The PDK used here is ASAP7 with modified .lib files: the timing, capacitance and power values were changed, while the .lef, .gds and wire RC files are unchanged. All results below are for the modified .lib, and differ from what the original PDK gives.

--- src/rtl/axi_lite_master_q.sv ---
`default_nettype none
// ============================================================================
// Module   : axi_lite_master_q
// Brief    : Queued AXI4-Lite master; commands buffered in a FIFO, one
//            outstanding AXI transaction at a time, response per command.
// Revision : 1.0
// ============================================================================
module axi_lite_master_q #(
  parameter int ADDR_W = 32,
  parameter int DATA_W = 32,
  parameter int DEPTH  = 4
) (
  input  logic                  i_aclk,
  input  logic                  i_areset_n,
  input  logic                  i_cmd_valid,
  output logic                  o_cmd_ready,
  input  logic                  i_cmd_write,
  input  logic [ADDR_W-1:0]     i_cmd_addr,
  input  logic [DATA_W-1:0]     i_cmd_wdata,
  input  logic [DATA_W/8-1:0]   i_cmd_wstrb,
  output logic                  o_rsp_valid,
  input  logic                  i_rsp_ready,
  output logic                  o_rsp_write,
  output logic [DATA_W-1:0]     o_rsp_rdata,
  output logic [1:0]            o_rsp_resp,
  output logic [ADDR_W-1:0]     o_awaddr,
  output logic                  o_awvalid,
  input  logic                  i_awready,
  output logic [DATA_W-1:0]     o_wdata,
  output logic [DATA_W/8-1:0]   o_wstrb,
  output logic                  o_wvalid,
  input  logic                  i_wready,
  input  logic [1:0]            i_bresp,
  input  logic                  i_bvalid,
  output logic                  o_bready,
  output logic [ADDR_W-1:0]     o_araddr,
  output logic                  o_arvalid,
  input  logic                  i_arready,
  input  logic [DATA_W-1:0]     i_rdata,
  input  logic [1:0]            i_rresp,
  input  logic                  i_rvalid,
  output logic                  o_rready,
  output logic                  o_busy,
  output logic [7:0]            o_err_cnt
);

  localparam int                c_ptr_w = $clog2(DEPTH);
  localparam logic [c_ptr_w:0]  c_depth = (c_ptr_w+1)'(DEPTH);

  typedef enum logic [2:0] {
    S_IDLE = 3'd0,
    S_WR   = 3'd1,
    S_WR_B = 3'd2,
    S_RD_A = 3'd3,
    S_RD_R = 3'd4,
    S_RSP  = 3'd5
  } state_t;

  state_t                r_state;
  state_t                w_state_nxt;

  logic                  r_fifo_wr    [DEPTH];
  logic [ADDR_W-1:0]     r_fifo_addr  [DEPTH];
  logic [DATA_W-1:0]     r_fifo_wdata [DEPTH];
  logic [DATA_W/8-1:0]   r_fifo_wstrb [DEPTH];
  logic [c_ptr_w-1:0]    r_wr_ptr;
  logic [c_ptr_w-1:0]    r_rd_ptr;
  logic [c_ptr_w:0]      r_count;
  logic                  r_rst_done;

  logic [ADDR_W-1:0]     r_addr;
  logic [DATA_W-1:0]     r_wdata;
  logic [DATA_W/8-1:0]   r_wstrb;
  logic                  r_aw_done;
  logic                  r_w_done;
  logic                  r_rsp_write;
  logic [DATA_W-1:0]     r_rsp_rdata;
  logic [1:0]            r_rsp_resp;
  logic [7:0]            r_err_cnt;

  logic                  w_full;
  logic                  w_empty;
  logic                  w_push;
  logic                  w_pop;
  logic                  w_aw_fin;
  logic                  w_w_fin;

  assign w_full      = (r_count == c_depth);
  assign w_empty     = (r_count == '0);
  assign o_cmd_ready = r_rst_done && !w_full;
  assign w_push      = i_cmd_valid && o_cmd_ready;

  assign o_awvalid   = (r_state == S_WR) && !r_aw_done;
  assign o_wvalid    = (r_state == S_WR) && !r_w_done;
  assign o_bready    = (r_state == S_WR_B);
  assign o_arvalid   = (r_state == S_RD_A);
  assign o_rready    = (r_state == S_RD_R);
  assign o_rsp_valid = (r_state == S_RSP);
  assign w_aw_fin    = r_aw_done || (o_awvalid && i_awready);
  assign w_w_fin     = r_w_done  || (o_wvalid  && i_wready);

  assign o_awaddr    = r_addr;
  assign o_araddr    = r_addr;
  assign o_wdata     = r_wdata;
  assign o_wstrb     = r_wstrb;
  assign o_rsp_write = r_rsp_write;
  assign o_rsp_rdata = r_rsp_rdata;
  assign o_rsp_resp  = r_rsp_resp;
  assign o_err_cnt   = r_err_cnt;
  assign o_busy      = !w_empty || (r_state != S_IDLE);

  // Storage needs no reset; only pointers/count define occupancy.
  always_ff @(posedge i_aclk) begin
    if (w_push) begin
      r_fifo_wr[r_wr_ptr]    <= i_cmd_write;
      r_fifo_addr[r_wr_ptr]  <= i_cmd_addr;
      r_fifo_wdata[r_wr_ptr] <= i_cmd_wdata;
      r_fifo_wstrb[r_wr_ptr] <= i_cmd_wstrb;
    end
  end

  always_comb begin
    w_state_nxt = r_state;
    w_pop       = 1'b0;
    case (r_state)
      S_IDLE: begin
        if (!w_empty) begin
          w_pop       = 1'b1;
          w_state_nxt = r_fifo_wr[r_rd_ptr] ? S_WR : S_RD_A;
        end
      end
      S_WR:    if (w_aw_fin && w_w_fin) w_state_nxt = S_WR_B;
      S_WR_B:  if (i_bvalid)            w_state_nxt = S_RSP;
      S_RD_A:  if (i_arready)           w_state_nxt = S_RD_R;
      S_RD_R:  if (i_rvalid)            w_state_nxt = S_RSP;
      S_RSP:   if (i_rsp_ready)         w_state_nxt = S_IDLE;
      default:                          w_state_nxt = S_IDLE;
    endcase
  end

  always_ff @(posedge i_aclk or negedge i_areset_n) begin
    if (!i_areset_n) r_state <= S_IDLE;
    else             r_state <= w_state_nxt;
  end

  always_ff @(posedge i_aclk or negedge i_areset_n) begin
    if (!i_areset_n) begin
      r_wr_ptr    <= '0;
      r_rd_ptr    <= '0;
      r_count     <= '0;
      r_rst_done  <= 1'b0;
      r_addr      <= '0;
      r_wdata     <= '0;
      r_wstrb     <= '0;
      r_aw_done   <= 1'b0;
      r_w_done    <= 1'b0;
      r_rsp_write <= 1'b0;
      r_rsp_rdata <= '0;
      r_rsp_resp  <= 2'b00;
      r_err_cnt   <= 8'd0;
    end else begin
      r_rst_done <= 1'b1;
      if (w_push) r_wr_ptr <= r_wr_ptr + c_ptr_w'(1);
      if (w_pop)  r_rd_ptr <= r_rd_ptr + c_ptr_w'(1);
      case ({w_push, w_pop})
        2'b10:   r_count <= r_count + (c_ptr_w+1)'(1);
        2'b01:   r_count <= r_count - (c_ptr_w+1)'(1);
        default: r_count <= r_count;
      endcase

      if (w_pop) begin
        r_addr      <= r_fifo_addr[r_rd_ptr];
        r_wdata     <= r_fifo_wdata[r_rd_ptr];
        r_wstrb     <= r_fifo_wstrb[r_rd_ptr];
        r_rsp_write <= r_fifo_wr[r_rd_ptr];
        r_aw_done   <= 1'b0;
        r_w_done    <= 1'b0;
      end

      if (o_awvalid && i_awready) r_aw_done <= 1'b1;
      if (o_wvalid  && i_wready)  r_w_done  <= 1'b1;

      if (o_bready && i_bvalid) begin
        r_rsp_resp  <= i_bresp;
        r_rsp_rdata <= '0;
      end
      if (o_rready && i_rvalid) begin
        r_rsp_resp  <= i_rresp;
        r_rsp_rdata <= i_rdata;
      end

      // Error count saturates rather than wrapping.
      if (o_rsp_valid && i_rsp_ready && (r_rsp_resp != 2'b00) && (r_err_cnt != 8'hFF))
        r_err_cnt <= r_err_cnt + 8'd1;
    end
  end

endmodule
`default_nettype wire

--- config.mk ---
export PLATFORM = asap7
export DESIGN_NAME = axi_lite_master_q
export DESIGN_NICKNAME = d
export VERILOG_FILES = /design/src/rtl/axi_lite_master_q.sv
export SDC_FILE = /design/constraint.sdc
export NUM_CORES = 1
export LEC_CHECK = 0
export ABC_AREA = 1
export BC_NLDM_LIB_FILES = /design/modified/asap7sc7p5t_AO_RVT_FF_nldm_211120.lib /design/modified/asap7sc7p5t_INVBUF_RVT_FF_nldm_220122.lib /design/modified/asap7sc7p5t_OA_RVT_FF_nldm_211120.lib /design/modified/asap7sc7p5t_SIMPLE_RVT_FF_nldm_211120.lib /design/modified/asap7sc7p5t_SEQ_RVT_FF_nldm_220123.lib
export CAP_MARGIN = 15
export CORE_UTILIZATION = 30
export CORNER = BC
export CTS_CLUSTER_SIZE = 12
export DETAILED_ROUTE_END_ITERATION = 12
export DONT_BUFFER_PORTS = 1
export SLEW_MARGIN = 20
export SYNTH_ARGS = -nofsm -noshare
export SYNTH_HDL_FRONTEND = slang
export SYNTH_SLANG_ARGS = --single-unit
--- constraint.sdc ---
# times in ps, capacitances in fF
create_clock -name i_aclk -period 290 [get_ports i_aclk]
set_input_delay 14.5 -clock i_aclk [delete_from_list [all_inputs] [get_ports i_aclk]]
set_output_delay 14.5 -clock i_aclk [all_outputs]
set_load 3 [all_outputs]
--- asap7_excerpts/config.mk ---
# From asap7/config.mk (excerpt)
# The design's config.mk overrides what is set with ?=.
export DONT_USE_CELLS          = *x1p*_ASAP7* *xp*_ASAP7*
export DONT_USE_CELLS          += SDF* ICG*
export MIN_ROUTING_LAYER       ?= M2
export MIN_CLK_ROUTING_LAYER   ?= M4
export MAX_ROUTING_LAYER       ?= M7
--- asap7_excerpts/tech.lef ---
# From asap7/lef/asap7_tech_1x_201209.lef (excerpt)
LAYER M1
  TYPE ROUTING ;
  DIRECTION VERTICAL ;
  PITCH 0.036 ;
  WIDTH 0.018 ;
END M1
LAYER M2
  TYPE ROUTING ;
  DIRECTION HORIZONTAL ;
  WIDTH 0.018 ;
  PITCH 0.045 0.036 ;
END M2
LAYER M3
  TYPE ROUTING ;
  DIRECTION VERTICAL ;
  PITCH 0.036 ;
  WIDTH 0.018 ;
END M3
LAYER M4
  TYPE ROUTING ;
  DIRECTION HORIZONTAL ;
  PITCH 0.048 ;
  WIDTH 0.024 ;
END M4
LAYER M5
  TYPE ROUTING ;
  DIRECTION VERTICAL ;
  PITCH 0.048 ;
  WIDTH 0.024 ;
END M5
LAYER M6
  TYPE ROUTING ;
  DIRECTION HORIZONTAL ;
  PITCH 0.064 ;
  WIDTH 0.032 ;
END M6
LAYER M7
  TYPE ROUTING ;
  DIRECTION VERTICAL ;
  PITCH 0.064 ;
  WIDTH 0.032 ;
  TYPE ROUTING ;
  DIRECTION VERTICAL ;
END M7
# From asap7/lef/asap7sc7p5t_28_R_1x_220121a.lef (excerpt)
SITE asap7sc7p5t
  CLASS CORE ;
  SIZE 0.054 BY 0.270 ;
END asap7sc7p5t
--- asap7_excerpts/setRC.tcl ---
# From asap7/setRC.tcl (excerpt)
# kohm/um and fF/um, for estimates until the routed wires are extracted.
set_layer_rc -layer M2 -resistance 4.62311E-02 -capacitance 1.84542E-01
set_layer_rc -layer M3 -resistance 3.63251E-02 -capacitance 1.53955E-01
set_layer_rc -layer M4 -resistance 2.03083E-02 -capacitance 1.89434E-01
set_layer_rc -layer M5 -resistance 1.93005E-02 -capacitance 1.71593E-01
set_layer_rc -layer M6 -resistance 1.18619E-02 -capacitance 1.76146E-01
set_layer_rc -layer M7 -resistance 1.25311E-02 -capacitance 1.47030E-01
set_wire_rc -signal -resistance 3.23151E-02 -capacitance 1.73323E-01
set_wire_rc -clock -resistance 5.13971E-02 -capacitance 1.44549E-01
--- asap7_excerpts/modified/cells.lib ---
/* Modified .lib (not the original ASAP7 values) */
/* Excerpt of the modified library that the flow read. It holds, for a selection of cell families,
   the type with the most total area after synthesis (run 1). It also covers part of the worst setup
   path after synthesis (run 1). Some of that path's arcs have their delay table, with only the
   index points near the path's slews and loads. Of an arc's conditions, only those that set its
   delay on the path are kept. The other tables are samples, cut to their first index points. Units
   and nominal conditions, the same in each file, are given once. Everything else is left out. */
/* /design/modified/asap7sc7p5t_AO_RVT_FF_nldm_211120.lib (modified) */
library (asap7sc7p5t_AO_RVT_FF_nldm_211120) {
  delay_model : table_lookup;
  capacitive_load_unit (1,ff);
  leakage_power_unit : "1pW";
  time_unit : "1ps";
  voltage_unit : "1V";
  input_threshold_pct_fall : 50;
  input_threshold_pct_rise : 50;
  nom_voltage : 0.77;
  output_threshold_pct_fall : 50;
  output_threshold_pct_rise : 50;
  slew_lower_threshold_pct_fall : 10;
  slew_lower_threshold_pct_rise : 10;
  slew_upper_threshold_pct_fall : 90;
  slew_upper_threshold_pct_rise : 90;
  lu_table_template (delay_template_7x7_x1) {
    variable_1 : input_net_transition;
    variable_2 : total_output_net_capacitance;
  }
  cell (AO21x1_ASAP7_75t_R) {
    area : 0.08748;
    leakage_power () {
      value : 45.1083;
    }
    pin (Y) {
      direction : output;
      function : "(A1 * A2) + (B)";
      max_capacitance : 46.08;
      timing () {
        related_pin : "A1";
        timing_sense : positive_unate;
        timing_type : combinational;
        cell_rise (delay_template_7x7_x1) {
          index_1 ("5, 10, 20");
          index_2 ("0.72, 1.44, 2.88");
          values ( \
            "19.4427, 23.0294, 29.4539", \
            "20.8271, 24.4197, 30.8356", \
            "23.1192, 26.7775, 33.2617" \
          );
        }
      }
    }
    pin (A1) {
      direction : input;
      capacitance : 0.502206;
    }
    pin (A2) {
      direction : input;
      capacitance : 0.51368;
    }
    pin (B) {
      direction : input;
      capacitance : 0.513915;
    }
  }
}
/* /design/modified/asap7sc7p5t_INVBUF_RVT_FF_nldm_220122.lib (modified) */
library (asap7sc7p5t_INVBUF_RVT_FF_nldm_211120) {
  lu_table_template (delay_template_7x7_x1) {
    variable_1 : input_net_transition;
    variable_2 : total_output_net_capacitance;
  }
  cell (BUFx12f_ASAP7_75t_R) {
    area : 0.26244;
    leakage_power () {
      value : 438.362;
    }
    pin (Y) {
      direction : output;
      function : "A";
      max_capacitance : 368.64;
      timing () {
        related_pin : "A";
        timing_sense : positive_unate;
        timing_type : combinational;
        cell_rise (delay_template_7x7_x1) {
          index_1 ("10, 20, 40, 80");
          index_2 ("5.76, 11.52, 23.04");
          values ( \
            "20.9984, 23.9297, 29.0049", \
            "24.9297, 27.8949, 32.9915", \
            "30.3175, 33.332, 38.5146", \
            "37.2615, 40.4365, 45.6915" \
          );
        }
      }
    }
    pin (A) {
      direction : input;
      capacitance : 2.44564;
    }
  }
  cell (INVx1_ASAP7_75t_R) {
    area : 0.04374;
    leakage_power () {
      value : 17.2866;
    }
    pin (Y) {
      direction : output;
      function : "!A";
      max_capacitance : 46.08;
      timing () {
        related_pin : "A";
        timing_sense : negative_unate;
        timing_type : combinational;
        cell_rise (delay_template_7x7_x1) {
          index_1 ("5, 10");
          index_2 ("0.72, 1.44, 2.88");
          values ( \
            "6.17767, 8.52665, 13.1263", \
            "7.93568, 10.5269, 15.1058" \
          );
        }
      }
    }
    pin (A) {
      direction : input;
      capacitance : 0.758925;
    }
  }
}
/* /design/modified/asap7sc7p5t_OA_RVT_FF_nldm_211120.lib (modified) */
library (asap7sc7p5t_OA_RVT_FF_nldm_211120) {
  lu_table_template (delay_template_7x7_x1) {
    variable_1 : input_net_transition;
    variable_2 : total_output_net_capacitance;
  }
  power_lut_template (power_template_7x7_x1) {
    variable_1 : input_transition_time;
    variable_2 : total_output_net_capacitance;
  }
  cell (OAI21x1_ASAP7_75t_R) {
    area : 0.11664;
    leakage_power () {
      value : 75.0912;
    }
    pin (Y) {
      direction : output;
      function : "(!A1 * !A2) + (!B)";
      max_capacitance : 46.08;
      timing () {
        related_pin : "B";
        timing_sense : negative_unate;
        timing_type : combinational;
        when : "(!A1 * A2)";
        cell_rise (delay_template_7x7_x1) {
          index_1 ("5, 10, 20");
          index_2 ("0.72, 1.44, 2.88");
          values ( \
            "5.05714, 6.20945, 8.48179", \
            "6.4628, 7.9268, 10.351", \
            "8.41032, 10.4016, 13.5689" \
          );
        }
      }
      internal_power () {
        related_pin : "B";
        when : "(!A1 * A2)";
        rise_power (power_template_7x7_x1) {
          index_1 ("5, 10, 20");
          index_2 ("0.72, 1.44, 2.88");
          values ( \
            "0.524547, 0.53469, 0.548797", \
            "0.512396, 0.518516, 0.531448", \
            "0.512541, 0.517186, 0.522025" \
          );
        }
      }
    }
    pin (A1) {
      direction : input;
      capacitance : 0.991368;
    }
    pin (A2) {
      direction : input;
      capacitance : 0.863136;
    }
    pin (B) {
      direction : input;
      capacitance : 1.10311;
    }
  }
}
/* /design/modified/asap7sc7p5t_SIMPLE_RVT_FF_nldm_211120.lib (modified) */
library (asap7sc7p5t_SIMPLE_RVT_FF_nldm_250407) {
  lu_table_template (delay_template_7x7) {
    variable_1 : input_net_transition;
    variable_2 : total_output_net_capacitance;
  }
  power_lut_template (power_template_7x7) {
    variable_1 : input_transition_time;
    variable_2 : total_output_net_capacitance;
  }
  cell (AND2x2_ASAP7_75t_R) {
    area : 0.08748;
    cell_leakage_power : 90.4756;
    leakage_power () {
      value : 90.4756;
    }
    pin (Y) {
      direction : output;
      function : "(A * B)";
      max_capacitance : 92.16;
    }
    pin (A) {
      direction : input;
      capacitance : 0.508974;
    }
    pin (B) {
      direction : input;
      capacitance : 0.51931;
    }
  }
  cell (AND3x4_ASAP7_75t_R) {
    area : 0.20412;
    pin (Y) {
      direction : output;
      function : "(A * B * C)";
      max_capacitance : 184.32;
      timing () {
        related_pin : "A";
        timing_sense : positive_unate;
        timing_type : combinational;
        cell_rise (delay_template_7x7) {
          index_1 ("10, 20, 40, 80");
          index_2 ("2.88, 5.76, 11.52");
          values ( \
            "20.0733, 22.9949, 27.842", \
            "22.8135, 25.7232, 30.5663", \
            "26.7764, 29.7481, 34.685", \
            "32.03, 34.993, 39.8455" \
          );
        }
      }
    }
    pin (A) {
      direction : input;
      capacitance : 0.976734;
    }
    pin (B) {
      direction : input;
      capacitance : 0.936639;
    }
    pin (C) {
      direction : input;
      capacitance : 0.968571;
    }
  }
  cell (NAND2x1_ASAP7_75t_R) {
    area : 0.08748;
    cell_leakage_power : 51.8462;
    leakage_power () {
      value : 51.8462;
    }
    pin (Y) {
      direction : output;
      function : "(!A) + (!B)";
      max_capacitance : 46.08;
      timing () {
        related_pin : "B";
        timing_sense : negative_unate;
        timing_type : combinational;
        cell_fall (delay_template_7x7) {
          index_1 ("10, 20");
          index_2 ("0.72, 1.44");
          values ( \
            "8.38971, 10.8632", \
            "10.1607, 13.4442" \
          );
        }
      }
      internal_power () {
        related_pin : "B";
        rise_power (power_template_7x7) {
          index_1 ("5, 10");
          index_2 ("0.72, 1.44");
          values ( \
            "0.248632, 0.271836", \
            "0.226767, 0.246899" \
          );
        }
      }
    }
    pin (A) {
      direction : input;
      capacitance : 0.917133;
    }
    pin (B) {
      direction : input;
      capacitance : 0.918467;
    }
  }
  cell (NOR2x1_ASAP7_75t_R) {
    area : 0.08748;
    cell_leakage_power : 25.6888;
    leakage_power () {
      value : 25.6888;
    }
    pin (Y) {
      direction : output;
      function : "(!A * !B)";
      max_capacitance : 46.08;
    }
    pin (A) {
      direction : input;
      capacitance : 1.03497;
    }
    pin (B) {
      direction : input;
      capacitance : 1.04898;
    }
  }
  cell (NOR2x2_ASAP7_75t_R) {
    area : 0.1458;
    pin (Y) {
      direction : output;
      function : "(!A * !B)";
      max_capacitance : 92.16;
      timing () {
        related_pin : "B";
        timing_sense : negative_unate;
        timing_type : combinational;
        cell_rise (delay_template_7x7) {
          index_1 ("10, 20, 40");
          index_2 ("5.76, 11.52, 23.04");
          values ( \
            "11.7956, 18.397, 31.4802", \
            "14.5552, 21.1904, 34.2978", \
            "18.6032, 26.6751, 39.9855" \
          );
        }
      }
    }
    pin (A) {
      direction : input;
      capacitance : 2.00289;
    }
    pin (B) {
      direction : input;
      capacitance : 2.11525;
    }
  }
  cell (OR2x2_ASAP7_75t_R) {
    area : 0.08748;
    cell_leakage_power : 61.9434;
    leakage_power () {
      value : 61.9434;
    }
    pin (Y) {
      direction : output;
      function : "(A) + (B)";
      max_capacitance : 92.16;
      timing () {
        related_pin : "A";
        timing_sense : positive_unate;
        timing_type : combinational;
        cell_rise (delay_template_7x7) {
          index_1 ("5, 10");
          index_2 ("1.44, 2.88, 5.76");
          values ( \
            "14.2837, 16.639, 20.7911", \
            "15.8444, 18.1936, 22.3534" \
          );
        }
      }
    }
    pin (A) {
      direction : input;
      capacitance : 0.602825;
    }
    pin (B) {
      direction : input;
      capacitance : 0.600644;
    }
  }
  cell (TIEHIx1_ASAP7_75t_R) {
    area : 0.04374;
    cell_leakage_power : 0.942682;
    leakage_power () {
      value : 0.942682;
    }
    pin (H) {
      direction : output;
      function : "1";
    }
  }
  cell (XOR2x2_ASAP7_75t_R) {
    area : 0.16038;
    cell_leakage_power : 165.606;
    leakage_power () {
      value : 165.606;
    }
    pin (Y) {
      direction : output;
      function : "(A * !B) + (!A * B)";
      max_capacitance : 92.16;
      timing () {
        related_pin : "A";
        timing_sense : non_unate;
        timing_type : combinational;
        cell_rise (delay_template_7x7) {
          index_1 ("5, 10, 20");
          index_2 ("1.44, 2.88");
          values ( \
            "25.5833, 28.4465", \
            "27.2084, 30.0762", \
            "30.0346, 32.9048" \
          );
        }
      }
    }
    pin (A) {
      direction : input;
      capacitance : 1.01574;
    }
    pin (B) {
      direction : input;
      capacitance : 1.10337;
    }
  }
}
/* /design/modified/asap7sc7p5t_SEQ_RVT_FF_nldm_220123.lib (modified) */
library (asap7sc7p5t_SEQ_RVT_FF_nldm_220123) {
  lu_table_template (delay_template_7x7) {
    variable_1 : input_net_transition;
    variable_2 : total_output_net_capacitance;
  }
  power_lut_template (passive_power_template_7x1) {
    variable_1 : input_transition_time;
  }
  cell (DFFASRHQNx1_ASAP7_75t_R) {
    area : 0.37908;
    pin (QN) {
      direction : output;
      function : "IQN";
      max_capacitance : 46.08;
      timing () {
        related_pin : "CLK";
        timing_sense : non_unate;
        timing_type : rising_edge;
        cell_fall (delay_template_7x7) {
          index_1 ("5, 10");
          index_2 ("1.44, 2.88, 5.76");
          values ( \
            "44.0804, 50.9647, 61.465", \
            "45.7559, 52.641, 63.1381" \
          );
        }
      }
    }
    pin (CLK) {
      direction : input;
      capacitance : 0.52831;
    }
    pin (D) {
      direction : input;
      capacitance : 0.6546;
    }
    pin (RESETN) {
      direction : input;
      capacitance : 0.843054;
    }
    pin (SETN) {
      direction : input;
      capacitance : 1.22268;
    }
    ff (IQN,IQNN) {
      clear : "!SETN";
      clocked_on : "CLK";
      next_state : "!D";
      preset : "!RESETN";
    }
  }
  cell (DFFHQNx1_ASAP7_75t_R) {
    area : 0.2916;
    leakage_power () {
      value : 84.3909;
    }
    pin (QN) {
      direction : output;
      function : "IQN";
      max_capacitance : 46.08;
    }
    pin (CLK) {
      direction : input;
      capacitance : 0.54811;
      internal_power () {
        when : "(!D * !QN)";
        fall_power (passive_power_template_7x1) {
          index_1 ("5, 10");
          values ( \
            "0.547454, 0.543034" \
          );
        }
      }
    }
    pin (D) {
      direction : input;
      capacitance : 0.652417;
    }
    ff (IQN,IQNN) {
      clocked_on : "CLK";
      next_state : "!D";
    }
  }
}
Results with the modified .lib:
Cells and area after synthesis (run 1), for the excerpt's cell types
{"lib_cell": "DFFHQNx1", "count": 276, "total_area_um2": 80.482}
{"lib_cell": "OAI21x1", "count": 410, "total_area_um2": 47.822}
{"lib_cell": "DFFASRHQNx1", "count": 124, "total_area_um2": 47.006}
{"lib_cell": "NAND2x1", "count": 323, "total_area_um2": 28.256}
{"lib_cell": "AO21x1", "count": 132, "total_area_um2": 11.547}
{"lib_cell": "BUFx12f", "count": 28, "total_area_um2": 7.348}
{"lib_cell": "INVx1", "count": 160, "total_area_um2": 6.998}
{"lib_cell": "NOR2x1", "count": 79, "total_area_um2": 6.911}
{"lib_cell": "AND2x2", "count": 38, "total_area_um2": 3.324}
{"lib_cell": "XOR2x2", "count": 10, "total_area_um2": 1.604}
{"lib_cell": "OR2x2", "count": 11, "total_area_um2": 0.962}
{"lib_cell": "AND3x4", "count": 4, "total_area_um2": 0.816}
{"lib_cell": "NOR2x2", "count": 2, "total_area_um2": 0.292}
{"lib_cell": "TIEHIx1", "count": 1, "total_area_um2": 0.044}
{"lib_cell": "types not in the excerpt (18)", "count": 301, "total_area_um2": 30.589}
{"lib_cell": "all cells", "count": 1899, "total_area_um2": 274.002}

Worst setup path after synthesis (run 1), arc by arc
No wires, ideal clock.
{"block": "synth_launch", "path_kind": "register to register", "launch_clock_arrival_ps": 0.0}
{"lib_cell": "DFFASRHQNx1", "pins": "CLK->QN", "edge_in_out": "rise->fall", "input_slew_ps": 0.0, "load_cap_fF": 3.86, "cell_delay_ps": 52.9, "t_out_ps": 52.9}
{"lib_cell": "NAND2x2", "pins": "A->Y", "edge_in_out": "fall->rise", "input_slew_ps": 34.3, "load_cap_fF": 4.93, "cell_delay_ps": 29.3, "t_out_ps": 82.2}
{"lib_cell": "OAI21x1", "pins": "A2->Y", "edge_in_out": "rise->fall", "input_slew_ps": 34.4, "load_cap_fF": 2.87, "cell_delay_ps": 17.2, "t_out_ps": 99.4}
{"lib_cell": "NOR2x2", "pins": "B->Y", "edge_in_out": "fall->rise", "input_slew_ps": 23.5, "load_cap_fF": 9.03, "cell_delay_ps": 19.2, "t_out_ps": 118.5}
{"lib_cell": "AND3x4", "pins": "A->Y", "edge_in_out": "rise->rise", "input_slew_ps": 28.4, "load_cap_fF": 4.24, "cell_delay_ps": 25.9, "t_out_ps": 144.4}
{"lib_cell": "BUFx12f", "pins": "A->Y", "edge_in_out": "rise->rise", "input_slew_ps": 12.7, "load_cap_fF": 18.77, "cell_delay_ps": 28.2, "t_out_ps": 172.6}
{"lib_cell": "BUFx12f", "pins": "A->Y", "edge_in_out": "rise->rise", "input_slew_ps": 23.2, "load_cap_fF": 9.17, "cell_delay_ps": 27.6, "t_out_ps": 200.1}
{"lib_cell": "NAND2x1", "pins": "B->Y", "edge_in_out": "rise->fall", "input_slew_ps": 14.9, "load_cap_fF": 1.10, "cell_delay_ps": 10.8, "t_out_ps": 210.9}
{"lib_cell": "OAI21x1", "pins": "B->Y", "edge_in_out": "fall->rise", "input_slew_ps": 13.6, "load_cap_fF": 0.65, "cell_delay_ps": 7.0, "t_out_ps": 217.9}
{"block": "synth_capture", "arrival_time_ps": 217.9, "required_time_ps": 274.7, "setup_slack_ps": 56.7}

Results with the modified .lib:
==> summary by stage, run 1 <==
Placed design
The setup slack at placement is 16.4 ps. Buffers placed on the I/O ports in this run total 0. The cell count after placement is 2218. After legalization and detailed placement, the total HPWL measured 3990 um.

The final RePlAce weighted congestion is 0.535.

Power and ir drop
IR analysis of the VDD net gives a maximum drop of 9.19 mV. Of the total power, combinational logic draws 44.4%. The power density normalized to cell area is 32300 nW/um^2. Of the total power, the share spent switching nets is 38.5%. The cell-internal power is 6710 uW. The leakage power summed over all cells is 0.132 uW. The clock network accounts for 22.0% of the total power. The total net switching power is 4200 uW. The proportion of power drawn by flip-flops and latches is 33.6%.

Finish
For this run, the post-layout net count is 2691. The count of filler cells inserted in the layout is 3943. The finished layout holds 2880 standard cells, fillers aside.

The sequential cell area is 127 um^2. In the final layout, the multi-input gates occupy 121 um^2. The fraction of layout instances using a drive strength above 1 is 32.9%. The number of inserted diodes is 0. The layout overhead on the synthesized area is 23.2%.

Synth
The most common cell in the synthesized netlist is OAI21x1_ASAP7_75t_R. Yosys attributes the largest share of cell area to DFFHQNx1_ASAP7_75t_R, OAI21x1_ASAP7_75t_R, DFFASRHQNx1_ASAP7_75t_R. The primary flip-flop cell chosen by synthesis mapping is DFFHQNx1_ASAP7_75t_R. The post-synthesis average cell area is 0.144 um^2.

The count of state elements after synthesis is 400. The count of mapped cells out of synthesis is 1899. The warning count from the yosys run is 1. The post-synthesis cell type count is 32. The cell type with the largest total area after synthesis is DFFHQNx1_ASAP7_75t_R.

Of all flip-flops after synthesis, the portion carrying an async set or reset was 31.0%. The commonest cells after synthesis are OAI21x1_ASAP7_75t_R, NAND2x1_ASAP7_75t_R, DFFHQNx1_ASAP7_75t_R, INVx1_ASAP7_75t_R, AO21x1_ASAP7_75t_R. The part of the Yosys area used for sequential elements is 46.5%. Summed over its instances, the top area cell type makes up 29.4% of the synthesized netlist area.

The summed instance area of the synthesized netlist is 274 um^2.

STA
Measured against its own limit, the worst slew margin works out to 51.4%. The total negative slack for setup checks is 0 ps. Of the available clock period, the critical path in the final layout requires 98.1%. The count of pins over their slew limit came to 0. The final worst setup slack is 5.53 ps. The total setup violations reported at the end of the flow is 0. At the pin with the least slew margin, the transition time is 155 ps. Setup repair after global routing could not meet its margin everywhere. Final hold analysis gives a worst-case slack of 10.8 ps. The maximum clock rate is 3.52 GHz. For the final database, setup skew stands at 11.3 ps. The final period demand of the worst path is 284 ps.

The hold violation total from the final report is 0.

Floorplanning
The horizontal extent of the die is 32.2 um. The floorplan has 111 rows. The floorplan core area is 905 um^2. The starting utilization of the core area is 30.3%. The floorplan step set the die height to 32.2 um.

The floorplan step defined a die boundary enclosing 1040 um^2. The number of primary I/O pins is 265.

Global routing
The first global-routing pass estimated 9390 um of wire. The overall routing resource usage is 7.00%. For this run the aggregate overflow at the end of global routing stands at 0. Entering global routing, the biggest net connects 125 pins.

The number of global-route vias before repair came to 17523.

Detailed routing
The per-cell via count in the routed design is 6.71. The total number of vias is 19313. The violation count after the first detailed-routing iteration is 215. Once detail routing completed, the nets flagged for antenna violations numbered 0. In the routed design, unresolved DRC markers number 0. Detailed routing placed a total of 584 um of wire on M4. Wires add up to 6410 um. In the detailed route, the total length drawn on M3 is 3190 um. The sum of routed wire segments on M2 is 2430 um. Dividing the detail-routed wire length by the instance count gives 2.22 um. For this run, the detailed router's first-pass iteration total came to 4.

Worst setup path
The type of the worst setup path is reg2reg. STA classifies the critical path startpoint as a register. The data arrival time at the worst-slack endpoint is 392 ps. The worst setup slack for register-to-register paths is 6 ps. STA classifies the critical path endpoint as a register.

The data required time at the worst endpoint is 398 ps. The peak fanout along the critical path is 33.

Clock tree
Clock tree synthesis found a total of 400 sinks. In this run the deepest clock path goes through 3 buffers. After clock tree synthesis, the clock-pin slew on the worst setup and hold paths is 16 ps. At the later pin of the worst-skew pair, clock insertion delay measures 117 ps.

TritonCTS built the clock tree. In this run the clock root is driven by a BUFx8_ASAP7_75t_R. The number of H-tree levels is 2. Clock tree synthesis inserted a total of 39 buffers.

Run
The number of violations of the max-capacitance limit is 0.

Run status
The flow ran to the end, and the final reports show no timing, DRC or antenna violations.

Min path
The tightest min-delay check is of the in2reg type.
-- sequential cells by signal (all words and copies together), names as in the netlist, 8 cells and up --
name	count
o_araddr	32
o_err_cnt	8
o_rsp_rdata	32
o_wdata	32
r_fifo_addr	128
r_fifo_wdata	128
r_fifo_wstrb	16
-- timing repair --
item,in CTS,in global routing
endpoints found under the setup margin,2,4
hold buffers,459,132
endpoints found under the hold margin,452,47
setup buffers,0,3
pin swaps,0,2
-- placed cells by master, fill, tap and decap left out, types with 2 or more instances in the layout --
cell                     instances
BUFx2_ASAP7_75t_R              612
OAI21x1_ASAP7_75t_R            410
NAND2x1_ASAP7_75t_R            323
DFFHQNx1_ASAP7_75t_R           276
INVx1_ASAP7_75t_R              158
AO21x1_ASAP7_75t_R             132
TIEHIx1_ASAP7_75t_R            125
DFFASRHQNx1_ASAP7_75t_R        124
AOI21x1_ASAP7_75t_R             99
NOR2x1_ASAP7_75t_R              78
BUFx6f_ASAP7_75t_R              48
AND2x2_ASAP7_75t_R              38
BUFx16f_ASAP7_75t_R             37
BUFx3_ASAP7_75t_R               32
OA21x2_ASAP7_75t_R              23
OA211x2_ASAP7_75t_R             18
OR2x2_ASAP7_75t_R               11
XOR2x2_ASAP7_75t_R              10
AND3x1_ASAP7_75t_R               7
BUFx8_ASAP7_75t_R                7
AND4x1_ASAP7_75t_R               5
NOR3x1_ASAP7_75t_R               5
INVx2_ASAP7_75t_R                4
AND3x4_ASAP7_75t_R               4
NOR2x2_ASAP7_75t_R               3
OAI22x1_ASAP7_75t_R              2
AO22x1_ASAP7_75t_R               2
-- area by class of cell --
class / instances / share of cell area [%]
inverter: 163 / 2.14
tie: 125 / 1.62
tap: 278 / 2.40
clock buffer: 63 / 4.08
clock inverter: 3 / 0.233
multi-input combinational: 1175 / 35.8
sequential: 400 / 37.8
timing repair buffer: 673 / 15.9
-- metrics by stage --
step                cell area, um^2  power, uW  util (%)
finish                          337      10900      37.3
floorplan                       279       7840         -
global route                    337      11300      37.3
detailed placement              279       8240      30.8
global placement                279       8170      30.8
CTS                             327      10900      36.1
-- final timing paths --
path                                                    from                           end  cells after the start
worst max-delay path                  r_state[1]$_DFFE_PN0P_   o_rsp_rdata[15]$_DFFE_PN0P_                      7
worst min-delay path                          i_cmd_wdata[7]  r_fifo_wdata[0][7]$_DFFE_PP_                      7
worst max register to register        r_state[1]$_DFFE_PN0P_   o_rsp_rdata[15]$_DFFE_PN0P_                      7
worst min register to register  r_fifo_addr[2][24]$_DFFE_PP_  r_fifo_addr[2][24]$_DFFE_PP_                      1
max in group asynchronous                         i_areset_n       o_wdata[24]$_DFFE_PN0P_                      7
min in group asynchronous                         i_areset_n      o_araddr[18]$_DFFE_PN0P_                      6
-- metal layers --
| metal | GRT usage (%) | share of wire (%) | vias up |
|---|---|---|---|
| M2 | 16.0 | 38 | 10765 |
| M7 | 0 | 0 | - |
| M3 | 14.5 | 50 | 978 |
| M6 | 0 | 0 | 0 |
| M5 | 1.45 | 3.1 | 0 |
| M1 | - | - | 7363 |
| M4 | 2.05 | 9.1 | 207 |
-- worst max-delay path, cell delays in order (launching register included) --
cell and delay (ps):
DFFASRHQNx1_ASAP7_75t_R 50, BUFx6f_ASAP7_75t_R 28, INVx2_ASAP7_75t_R 16, AND3x1_ASAP7_75t_R 31, AND2x2_ASAP7_75t_R 22, NOR2x2_ASAP7_75t_R 6
BUFx2_ASAP7_75t_R 56, AO21x1_ASAP7_75t_R 54
-- power groups by stage --
stage | logic (uW) | registers (uW) | clock network (uW)
floorplan | 4210 | 3630 | 0
global placement | 4470 | 3710 | 0
detailed placement | 4520 | 3720 | 0
CTS | 4770 | 3670 | 2430
global route | 5090 | 3730 | 2500
finish | 4840 | 3670 | 2390
-- cells by family (layout without fill, tap and decap cells) --
logic type	Yosys count	after routing	share of synthesized area, %
xor gates and xnor gates	11	11	0.644
and+or+nand+nor	478	478	15.7
buffers and inverters	323	902	9.37
AOI/OAI and AO/OA	686	686	27.7
DFF	400	400	46.5
other	1	125	0.0160
Note: power is estimated with default switching activity, not from simulation.
==> inputs of run 2 (changes only) <==
--- a/config.mk
+++ b/config.mk
@@ -8,11 +8,13 @@
 export ABC_AREA = 1
 export BC_NLDM_LIB_FILES = /design/modified/asap7sc7p5t_AO_RVT_FF_nldm_211120.lib /design/modified/asap7sc7p5t_INVBUF_RVT_FF_nldm_220122.lib /design/modified/asap7sc7p5t_OA_RVT_FF_nldm_211120.lib /design/modified/asap7sc7p5t_SIMPLE_RVT_FF_nldm_211120.lib /design/modified/asap7sc7p5t_SEQ_RVT_FF_nldm_220123.lib
 export CAP_MARGIN = 15
-export CORE_UTILIZATION = 30
+export CORE_UTILIZATION = 63
 export CORNER = BC
 export CTS_CLUSTER_SIZE = 12
 export DETAILED_ROUTE_END_ITERATION = 12
 export DONT_BUFFER_PORTS = 1
+export MAX_ROUTING_LAYER = M5
+export PLACE_DENSITY = 0.81
 export SLEW_MARGIN = 20
 export SYNTH_ARGS = -nofsm -noshare
 export SYNTH_HDL_FRONTEND = slang
Results with the modified .lib:
==> run 2 against run 1 <==
Net effect:
- the flow now finishes with violations (negative setup slack)
- sequential share of layout area is 0.061 points higher
- hold slack worse by 2.2 ps
- register-to-register slack worse by 6 ps
- critical endpoint is now r_fifo_addr[2][7]$_DFFE_PP_
- highest routed layer unchanged
==> summary by stage, run 2 (synthesis results as in run 1) <==
Floorplanning
The horizontal extent of the die is 22.9 um (-29%). The floorplan core area was 427 um^2 (-53%). The total die area is 522 um^2 (-50%). The number of primary I/O pins is 265 (unchanged).

The die boundary height is 22.9 um (-29%). The starting utilization of the core area is 64.2% (+34 points). The number of rows created at floorplan came to 76 (-32%).

Worst setup path
The capturing element type of the critical path is a register. Walking the worst path, the cells encountered are NAND2x2 -> OAI21x1 -> NOR2x2 -> AND3x4 -> BUFx6f -> NAND2x1 -> OAI21x1 -> BUFx2. The slowest stage cell on the critical path is DFFASRHQNx1_ASAP7_75t_R. The number of gates on the worst path with buffers counted is 8 (+1).

The startpoint identified for the worst register-to-register timing path is r_count[1]$_DFFE_PN0P_. The biggest cell delay along the critical path is 58 ps (+2 ps). The critical path is of the reg2reg type.

The worst setup slack for register-to-register paths is -0.8 ps (-6 ps). The launch point of the critical path is r_count[1]$_DFFE_PN0P_. The cell that appears most often on the critical path is OAI21x1_ASAP7_75t_R. The reg-to-reg endpoint is r_fifo_addr[2][7]$_DFFE_PP_. The peak fanout along the critical path was 22 (-33%). The data arrival time at the worst-slack endpoint is 406 ps (+13 ps). The cell depth of the worst flop-to-flop path is 8 (+1).

Broken down by cell family, the worst path's largest delay share belongs to simple AND/OR/NAND/NOR gates. The number of buffer and inverter instances along the worst setup path is 2 (-1). The data required time at the worst endpoint is 405 ps (+7 ps).

The startpoint type of the worst setup path is a register.

Finish
Relative to the synthesized area, the layout overhead comes to 23.0%. The most common cell after layout, fill and taps aside is BUFx2_ASAP7_75t_R. The multi-input logic area is 121 um^2 (about the same). The sequential cell area was 127 um^2 (unchanged).

The fraction of layout instances using a drive strength above 1 is 35.8% (+2.9 points). In the final layout, the registers with the most flip-flops are r_fifo_addr (128), r_fifo_wdata (128). Leaving out fill and tap cells, the most frequent cells in the layout are BUFx2_ASAP7_75t_R, OAI21x1_ASAP7_75t_R, NAND2x1_ASAP7_75t_R. The final design area excluding fillers is 337 um^2 (-0.16%). The number of nets in the final layout is 2794 (+3.8%). The count of filler cells inserted in the layout is 1544 (-61%). The number of inserted diodes was 0 (unchanged).

Clock tree
The clock root buffer master is BUFx4_ASAP7_75t_R. The number of buffers created by CTS is 48 (+23%). The number of H-tree levels is 2 (unchanged).

The total number of clock tree sinks came to 400 (unchanged). TritonCTS built the clock tree. The number of buffers on the longest clock path is 3 (unchanged). The worst-skew pair later-pin latency is 127 ps (+10 ps).

The clock-pin slew reported for the worst setup and hold paths after clock tree synthesis is 20 ps (+3 ps).

Min path
The worst hold path belongs to the class in2reg. The worst hold path begins at i_rdata[12]. The terminating pin of the worst hold path is o_rsp_rdata[12]$_DFFE_PN0P_. The number of cells on the worst hold path came to 7 (unchanged).

Placed design
The final RePlAce weighted congestion was 0.571 (+6.7%). The total cell area at the placement stage is 272 um^2 (-2.2%). The number of port buffers was 0 (unchanged). The placed wire-length estimate is 3410 um (-14%).

Power and ir drop
The proportion of power drawn by flip-flops and latches is 35.3% (+1.7 points). The leakage power summed over all cells is 0.131 uW (-0.75%). The combinational power share is 46.6% (+2.2 points).

The clock group share of total power is 18.1% (-3.9 points). The switching share of power is 39.9% (+1.4 points). The power density normalized to cell area was 31100 nW/um^2 (-3.7%). The total net switching power was 4180 uW (-0.43%).

The largest vdd supply drop came to 10.9 mV (+19%). The overall power after layout is 10500 uW (-3.8%). The cell-internal power came to 6300 uW (-6.0%).

Detailed routing
The routed wire length per instance is 2.25 um (+1.3%). The M4 wire length came to 832 um (+42%). The total number of vias was 20455 (+5.9%). The aggregate routed wire length is 6460 um (+0.87%). The violation count after the first detailed-routing iteration is 394 (+83%).

The sum of routed wire segments on M2 is 2140 um (-12%). The number of iterations in the first detailed-routing pass was 4 (unchanged). The number of remaining DRC errors is 0 (unchanged).

The highest routing layer actually used is M5. The per-cell via count in the routed design is 7.13 (+6.4%). The wire length on M3 was 3290 um (+3.2%). The post-detailed-route count of antenna-violating nets is 0 (unchanged).

STA
The maximum clock rate is 3.44 GHz (-2.2%). The total setup violations reported at the end of the flow was 1 (+1). The worst clock skew is 8.10 ps (-3.16 ps).

The relative slew slack is 60.7% (+9.2 points). The count of pins over their slew limit is 0 (unchanged). The final worst setup slack came to -0.823 ps (-6.35 ps). The final period demand of the worst path came to 291 ps (+6.35 ps). The hold violation total from the final report is 0 (unchanged). The share of the clock period used by the worst path after layout is 100% (+2.2 points). The transition time at the pin with the least slew margin was 126 ps (-29.5 ps).

Global routing
The total grt overflow is 0 (unchanged). The maximum number of pins on one net before global-route repair is 125 (unchanged). The overall routing resource usage is 16.3% (+9.3 points). The wire length of the first global-routing pass came to 8770 um (-6.6%). The number of global-route vias before repair came to 17356 (-0.95%).

Run status
The flow ran to the end, but the final reports show violations. The final reports fail on negative setup slack.

Run
The number of violations of the max-capacitance limit was 0 (unchanged).
run 2: changes by cell type in the layout (fill, tap and decap cells not counted), moves of 8 or more:
| cell | previous run | this run |
|---|---|---|
| BUFx8_ASAP7_75t_R | 7 | 46 |
| BUFx16f_ASAP7_75t_R | 37 | 2 |
| BUFx4_ASAP7_75t_R | 0 | 15 |
| BUFx3_ASAP7_75t_R | 32 | 24 |
| BUFx4f_ASAP7_75t_R | 0 | 8 |
| BUFx2_ASAP7_75t_R | 612 | 716 |
| BUFx6f_ASAP7_75t_R | 48 | 39 |
run 2: through the flow:
stage | hold slack, ps | instances | setup TNS (ps) | setup WS (ps) | utilization, %
after floorplan | -3.92 | 2023 | 0 | 56.7 | -
after global placement | 3.77 | 2068 | 0 | 28.0 | 63.8
after detailed placement | 3.55 | 2068 | 0 | 23.0 | 63.8
after CTS | -116 | 2590 | 0 | 4.61 | 74.1
after global routing | -0.535 | 2868 | -11.0 | -6.87 | 79.0
final | 8.60 | 2868 | -0.823 | -0.823 | 79.0
run 2: worst max path at each step:
stage,to
detailed placement,r_fifo_addr[1][15]$_DFFE_PP_
finish,r_fifo_addr[2][7]$_DFFE_PP_
floorplan,r_fifo_addr[0][0]$_DFFE_PP_
CTS,o_busy
global placement,r_fifo_wdata[1][19]$_DFFE_PP_
global route,r_fifo_addr[2][7]$_DFFE_PP_
run 2: final cells by class:
class / count / share of cell area, %
clock buffers: 84 / 3.41
tie cells: 125 / 1.62
inverters: 163 / 2.14
repair buffers: 767 / 17.7
well taps: 152 / 1.32
flip-flops and latches: 400 / 37.8
multi-input cells: 1175 / 35.9
clock inverters: 2 / 0.0346
run 2: worst register-to-register path: cells and delay by family (launching register included):
family | cells | stage delay (ps)
compound gates | 2 | 27
flops | 1 | 58
buf+inv | 2 | 72
simple gates | 4 | 122
run 2: repair_timing:
| item | in CTS | in global routing |
|---|---|---|
| pin swaps | 0 | 2 |
| setup buffers | 2 | 4 |
| endpoints found under the hold margin | 452 | 94 |
| hold buffers | 434 | 272 |
| endpoints found under the setup margin | 3 | 6 |
run 2: per-layer routing:
metal | up-vias | global-route usage [%]
M1 | 7581 | -
M2 | 11040 | 28.5
M3 | 1591 | 26.3
M4 | 243 | 3.66
M5 | 0 | 2.30
M6 | 0 | -
M7 | - | -
run 2: power groups by stage:
stage / registers [uW] / clock network [uW] / logic [uW]
after floorplan: 3630 / 0 / 4210
after global placement: 3710 / 0 / 4300
after detailed placement: 3730 / 0 / 4360
after CTS: 3670 / 1890 / 4600
after global routing: 3750 / 1960 / 5080
final: 3700 / 1900 / 4880
==> inputs of run 3 (changes only) <==
--- a/config.mk
+++ b/config.mk
@@ -5,7 +5,7 @@
 export SDC_FILE = /design/constraint.sdc
 export NUM_CORES = 1
 export LEC_CHECK = 0
-export ABC_AREA = 1
+export ABC_AREA = 0
 export BC_NLDM_LIB_FILES = /design/modified/asap7sc7p5t_AO_RVT_FF_nldm_211120.lib /design/modified/asap7sc7p5t_INVBUF_RVT_FF_nldm_220122.lib /design/modified/asap7sc7p5t_OA_RVT_FF_nldm_211120.lib /design/modified/asap7sc7p5t_SIMPLE_RVT_FF_nldm_211120.lib /design/modified/asap7sc7p5t_SEQ_RVT_FF_nldm_220123.lib
 export CAP_MARGIN = 15
 export CORE_UTILIZATION = 63
@@ -15,6 +15,7 @@
 export DONT_BUFFER_PORTS = 1
 export MAX_ROUTING_LAYER = M5
 export PLACE_DENSITY = 0.81
+export REMOVE_ABC_BUFFERS = 1
 export SLEW_MARGIN = 20
 export SYNTH_ARGS = -nofsm -noshare
 export SYNTH_HDL_FRONTEND = slang
Results with the modified .lib:
==> run 3 against run 2 <==
Net effect:
- the run still ends with negative setup slack unresolved
- first-iteration DRC count grew 49%
- synthesized area shrank 4.2%
- combinational power grew 7.2%
- via count shrank 0.83%
- sequential share of layout area grew 1.7 points
- global-route usage grew 1.1 points
- clock skew grew 1.1 ps
- final area shrank 4.2%
- clock power grew 3%
- non-clock buffer count shrank 18
==> summary by stage, run 3 <==
Synth
The count of mapped cells out of synthesis is 1937 (+2.0%). Yosys attributes the largest share of cell area to DFFHQNx1_ASAP7_75t_R, DFFASRHQNx1_ASAP7_75t_R, AO21x1_ASAP7_75t_R. DFFHQNx1_ASAP7_75t_R is the most common cell in the netlist.

Ranked by instance count, the synthesized netlist is headed by DFFHQNx1_ASAP7_75t_R, AO21x1_ASAP7_75t_R, INVx1_ASAP7_75t_R, BUFx2_ASAP7_75t_R, NOR2x1_ASAP7_75t_R. The summed instance area of the synthesized netlist came to 263 um^2 (-4.2%). The post-synthesis average cell area is 0.136 um^2 (-6.0%). The part of the Yosys area used for sequential elements is 48.6% (+2.0 points). The share of Yosys cell area claimed by the top area cell type is 30.6% (+1.3 points). The fraction of synthesis flops using an asynchronous set or reset pin is 31.0% (unchanged). The post-synthesis cell type count came to 36 (+13%). The cell type with the largest total area after synthesis is DFFHQNx1_ASAP7_75t_R. The count of state elements after synthesis is 400 (unchanged). The most used flip-flop cell after synthesis is DFFHQNx1_ASAP7_75t_R. The warning count from the yosys run is 1 (unchanged).

Finish
The count of filler cells inserted in the layout was 1670 (+8.2%). The number of nets in the final layout is 2737 (-2.0%). In the final layout, the registers with the most flip-flops are r_fifo_addr (128), r_fifo_wdata (128).

The layout overhead on the synthesized area is 22.9% (about the same). The top cell types in the final layout, fill and taps aside, are BUFx2_ASAP7_75t_R, DFFHQNx1_ASAP7_75t_R, AO21x1_ASAP7_75t_R. The most common cell after layout, fill and taps aside is BUFx2_ASAP7_75t_R. The number of inserted diodes is 0 (unchanged).

The fraction of layout instances using a drive strength above 1 is 43.9% (+8.1 points). The multi-input logic area is 105 um^2 (-13%). The sequential cell area came to 127 um^2 (unchanged).

Worst setup path
The biggest cell delay along the critical path is 63 ps (+5 ps). The number of buffer and inverter instances along the worst setup path is 1 (-1). The startpoint type of the worst setup path is a register.

The signal on the critical path passes through NAND2x1 -> NOR2x1 -> BUFx12f. The type of the worst setup path is reg2out. In this design, the largest share of critical-path delay is due to flip-flops. The worst setup path is captured at an output port. The data arrival time at the worst-slack endpoint is 279 ps (-127 ps). The slowest stage cell on the critical path is DFFASRHQNx1_ASAP7_75t_R. The data required time at the worst endpoint came to 276 ps (-129 ps).

The peak fanout along the critical path is 36 (+64%).

Detailed routing
The total number of vias was 20286 (-0.83%). The sum of routed wire segments on M2 is 2070 um (-3.2%). The wire length on M3 was 3270 um (-0.64%).

The post-detailed-route count of antenna-violating nets was 0 (unchanged). The violation count after the first detailed-routing iteration was 588 (+49%). The M4 wire length is 861 um (+3.5%). The routed wire length per instance is 2.28 um (+1.4%). The number of iterations in the first detailed-routing pass came to 4 (unchanged). The per-cell via count in the routed design is 7.22 (+1.2%). The aggregate routed wire length is 6420 um (-0.67%).

The number of remaining DRC errors is 0 (unchanged).

Clock tree
The number of H-tree levels is 2 (unchanged). Clock tree synthesis selected as its root buffer the cell BUFx4_ASAP7_75t_R. The clock-pin slew reported for the worst setup and hold paths after clock tree synthesis came to 19 ps (about the same).

The worst-skew pair later-pin latency is 128 ps (about the same). The number of buffers created by CTS is 48 (unchanged). The total number of clock tree sinks is 400 (unchanged). The number of buffers on the longest clock path is 3 (unchanged).

TritonCTS built the clock tree.

STA
The count of pins over their slew limit was 0 (unchanged). The transition time at the pin with the least slew margin is 164 ps (+38.1 ps). The hold violation total from the final report came to 0 (unchanged). The share of the clock period used by the worst path after layout is 101% (+0.88 points).

The total negative slack for setup checks is -6.56 ps (-5.74 ps). The final period demand of the worst path is 293 ps (+2.56 ps). The worst clock skew is 9.18 ps (+1.08 ps). The maximum clock rate is 3.41 GHz (-0.87%). Setup repair after global routing could not meet its margin everywhere. The relative slew slack was 48.8% (-12 points).

The final worst setup slack is -3.38 ps (-2.56 ps). The total setup violations reported at the end of the flow is 2 (+1).

Min path
The min-delay analysis places its worst path in the category in2reg.

Floorplanning
The total die area came to 502 um^2 (-3.8%). The starting utilization of the core area came to 63.7% (-0.53 points). The die boundary height is 22.4 um (-1.9%). The horizontal extent of the die is 22.4 um (-1.9%).

The floorplan core area was 412 um^2 (-3.4%). The number of primary I/O pins came to 265 (unchanged). The number of rows created at floorplan came to 75 (-1.3%).

Placed design
The number of port buffers was 0 (unchanged). The placed wire-length estimate is 3300 um (-3.2%). The final RePlAce weighted congestion is 0.583 (+2.1%). The setup slack at placement came to 11.3 ps (-11.7 ps).

Global routing
The wire length of the first global-routing pass is 8830 um (+0.70%). The overall routing resource usage is 17.3% (+1.1 points). The number of global-route vias before repair was 17224 (-0.76%).

The total grt overflow was 0 (unchanged). The maximum number of pins on one net before global-route repair is 125 (unchanged).

Power and ir drop
The leakage power summed over all cells came to 0.127 uW (-2.8%). The combinational power share is 48.8% (+2.2 points). The clock group share of total power is 18.2% (about the same). The power density normalized to cell area is 33200 nW/um^2 (+6.8%). The switching share of power is 35.1% (-4.8 points).

The largest vdd supply drop was 10.1 mV (-7.4%). The total net switching power is 3770 uW (-9.9%). The proportion of power drawn by flip-flops and latches was 33.0% (-2.3 points). The cell-internal power is 6960 uW (+10%).

Run
The number of violations of the max-capacitance limit is 0 (unchanged).

Run status
The checks that failed: negative setup slack. The flow ran to the end, but the final reports show violations.
## run 3: cell types whose count changed in the layout (fill, tap and decap cells not counted), sizes merged, moves of 26 or more
| cell | delta |
|---|---|
| OAI21 | -406 |
| NAND2 | -153 |
| AO21 | +120 |
| NOR2 | +90 |
| AND2 | +82 |
| AOI21 | -70 |
| OA21 | +65 |
| INV | +48 |
| OA211 | +44 |
| AO221 | +41 |
| OR3 | +40 |
| AO32 | +33 |
| AND4 | +26 |
## run 3: cells by family (layout without fill, tap and decap cells)
family / count (synthesis) / count (layout) / share of synthesized area [%]
XOR/XNOR: 11 / 11 / 0.672
AND/OR/NAND/NOR: 564 / 564 / 19.1
AO/OA/AOI/OAI: 514 / 514 / 20.3
buffers and inverters: 447 / 1046 / 11.4
flip-flops: 400 / 400 / 48.6
other: 1 / 125 / 0.0167
## run 3: power groups by stage
stage	clock [uW]	sequential [uW]	combinational [uW]
floorplan	0	3660	4120
global placement	0	3570	4630
detailed placement	0	3590	4680
CTS	1950	3520	4940
global route	2040	3590	5410
finish	1950	3540	5230
## run 3: through the flow
| step | instances | area [um^2] | utilization (%) | hold WS (ps) | total power (uW) |
|---|---|---|---|---|---|
| after detailed placement | 2028 | 259 | 62.8 | 3.55 | 8270 |
| after CTS | 2545 | 303 | 73.5 | -109 | 10400 |
| after global placement | 2028 | 259 | 62.8 | 3.55 | 8200 |
| after global routing | 2810 | 323 | 78.3 | 4.50 | 11000 |
| final | 2810 | 323 | 78.3 | 11.7 | 10700 |
| after floorplan | 1824 | 247 | - | -3.92 | 7780 |
## run 3: final timing paths
kind | startpoint | endpoint | slack, ps | depth (start not counted)
worst max-delay path | r_state[1]$_DFFE_PN0P_ | o_rready | -3 | 3
worst min-delay path | i_bvalid | r_state[0]$_DFFE_PN0P_ | 12 | 7
worst max register to register | r_state[1]$_DFFE_PN0P_ | r_state[2]$_DFFE_PN0P_ | -3 | 9
worst min register to register | r_fifo_wstrb[2][1]$_DFFE_PP_ | r_fifo_wstrb[2][1]$_DFFE_PP_ | 52 | 2
max in group asynchronous | i_areset_n | o_araddr[9]$_DFFE_PN0P_ | 162 | 8
min in group asynchronous | i_areset_n | o_rsp_rdata[1]$_DFFE_PN0P_ | 24 | 7
## run 3: metal layers
metal,GRT usage [%],part of all wire (%)
M7,-,0
M6,-,0
M5,3.24,3.3
M4,3.71,13
M3,28.7,51
M2,29.1,32
## run 3: area by class of cell
cell class | instances | share of cell area (%)
Sequential cell | 400 | 39.5
Multi-Input combinational cell | 1089 | 32.7
Timing Repair Buffer | 749 | 18.2
Clock buffer | 84 | 3.70
Inverter | 210 | 2.85
Tie cell | 125 | 1.69
Tap cell | 150 | 1.36
Clock inverter | 3 | 0.0542
## run 3: worst register-to-register path: stages, from the launching register on
cell                     delay, ps
DFFASRHQNx1_ASAP7_75t_R         63
BUFx3_ASAP7_75t_R               40
OR3x1_ASAP7_75t_R               22
BUFx2_ASAP7_75t_R               21
AO21x1_ASAP7_75t_R              24
BUFx2_ASAP7_75t_R               30
AND4x1_ASAP7_75t_R              15
BUFx2_ASAP7_75t_R               22
AOI21x1_ASAP7_75t_R             15
BUFx2_ASAP7_75t_R               26
## run 3: repair_timing
action	CTS	global route
pin swaps	1	2
setup buffers	5	3
endpoints found under the hold margin	452	138
endpoints found under the setup margin	4	40
hold buffers	425	260
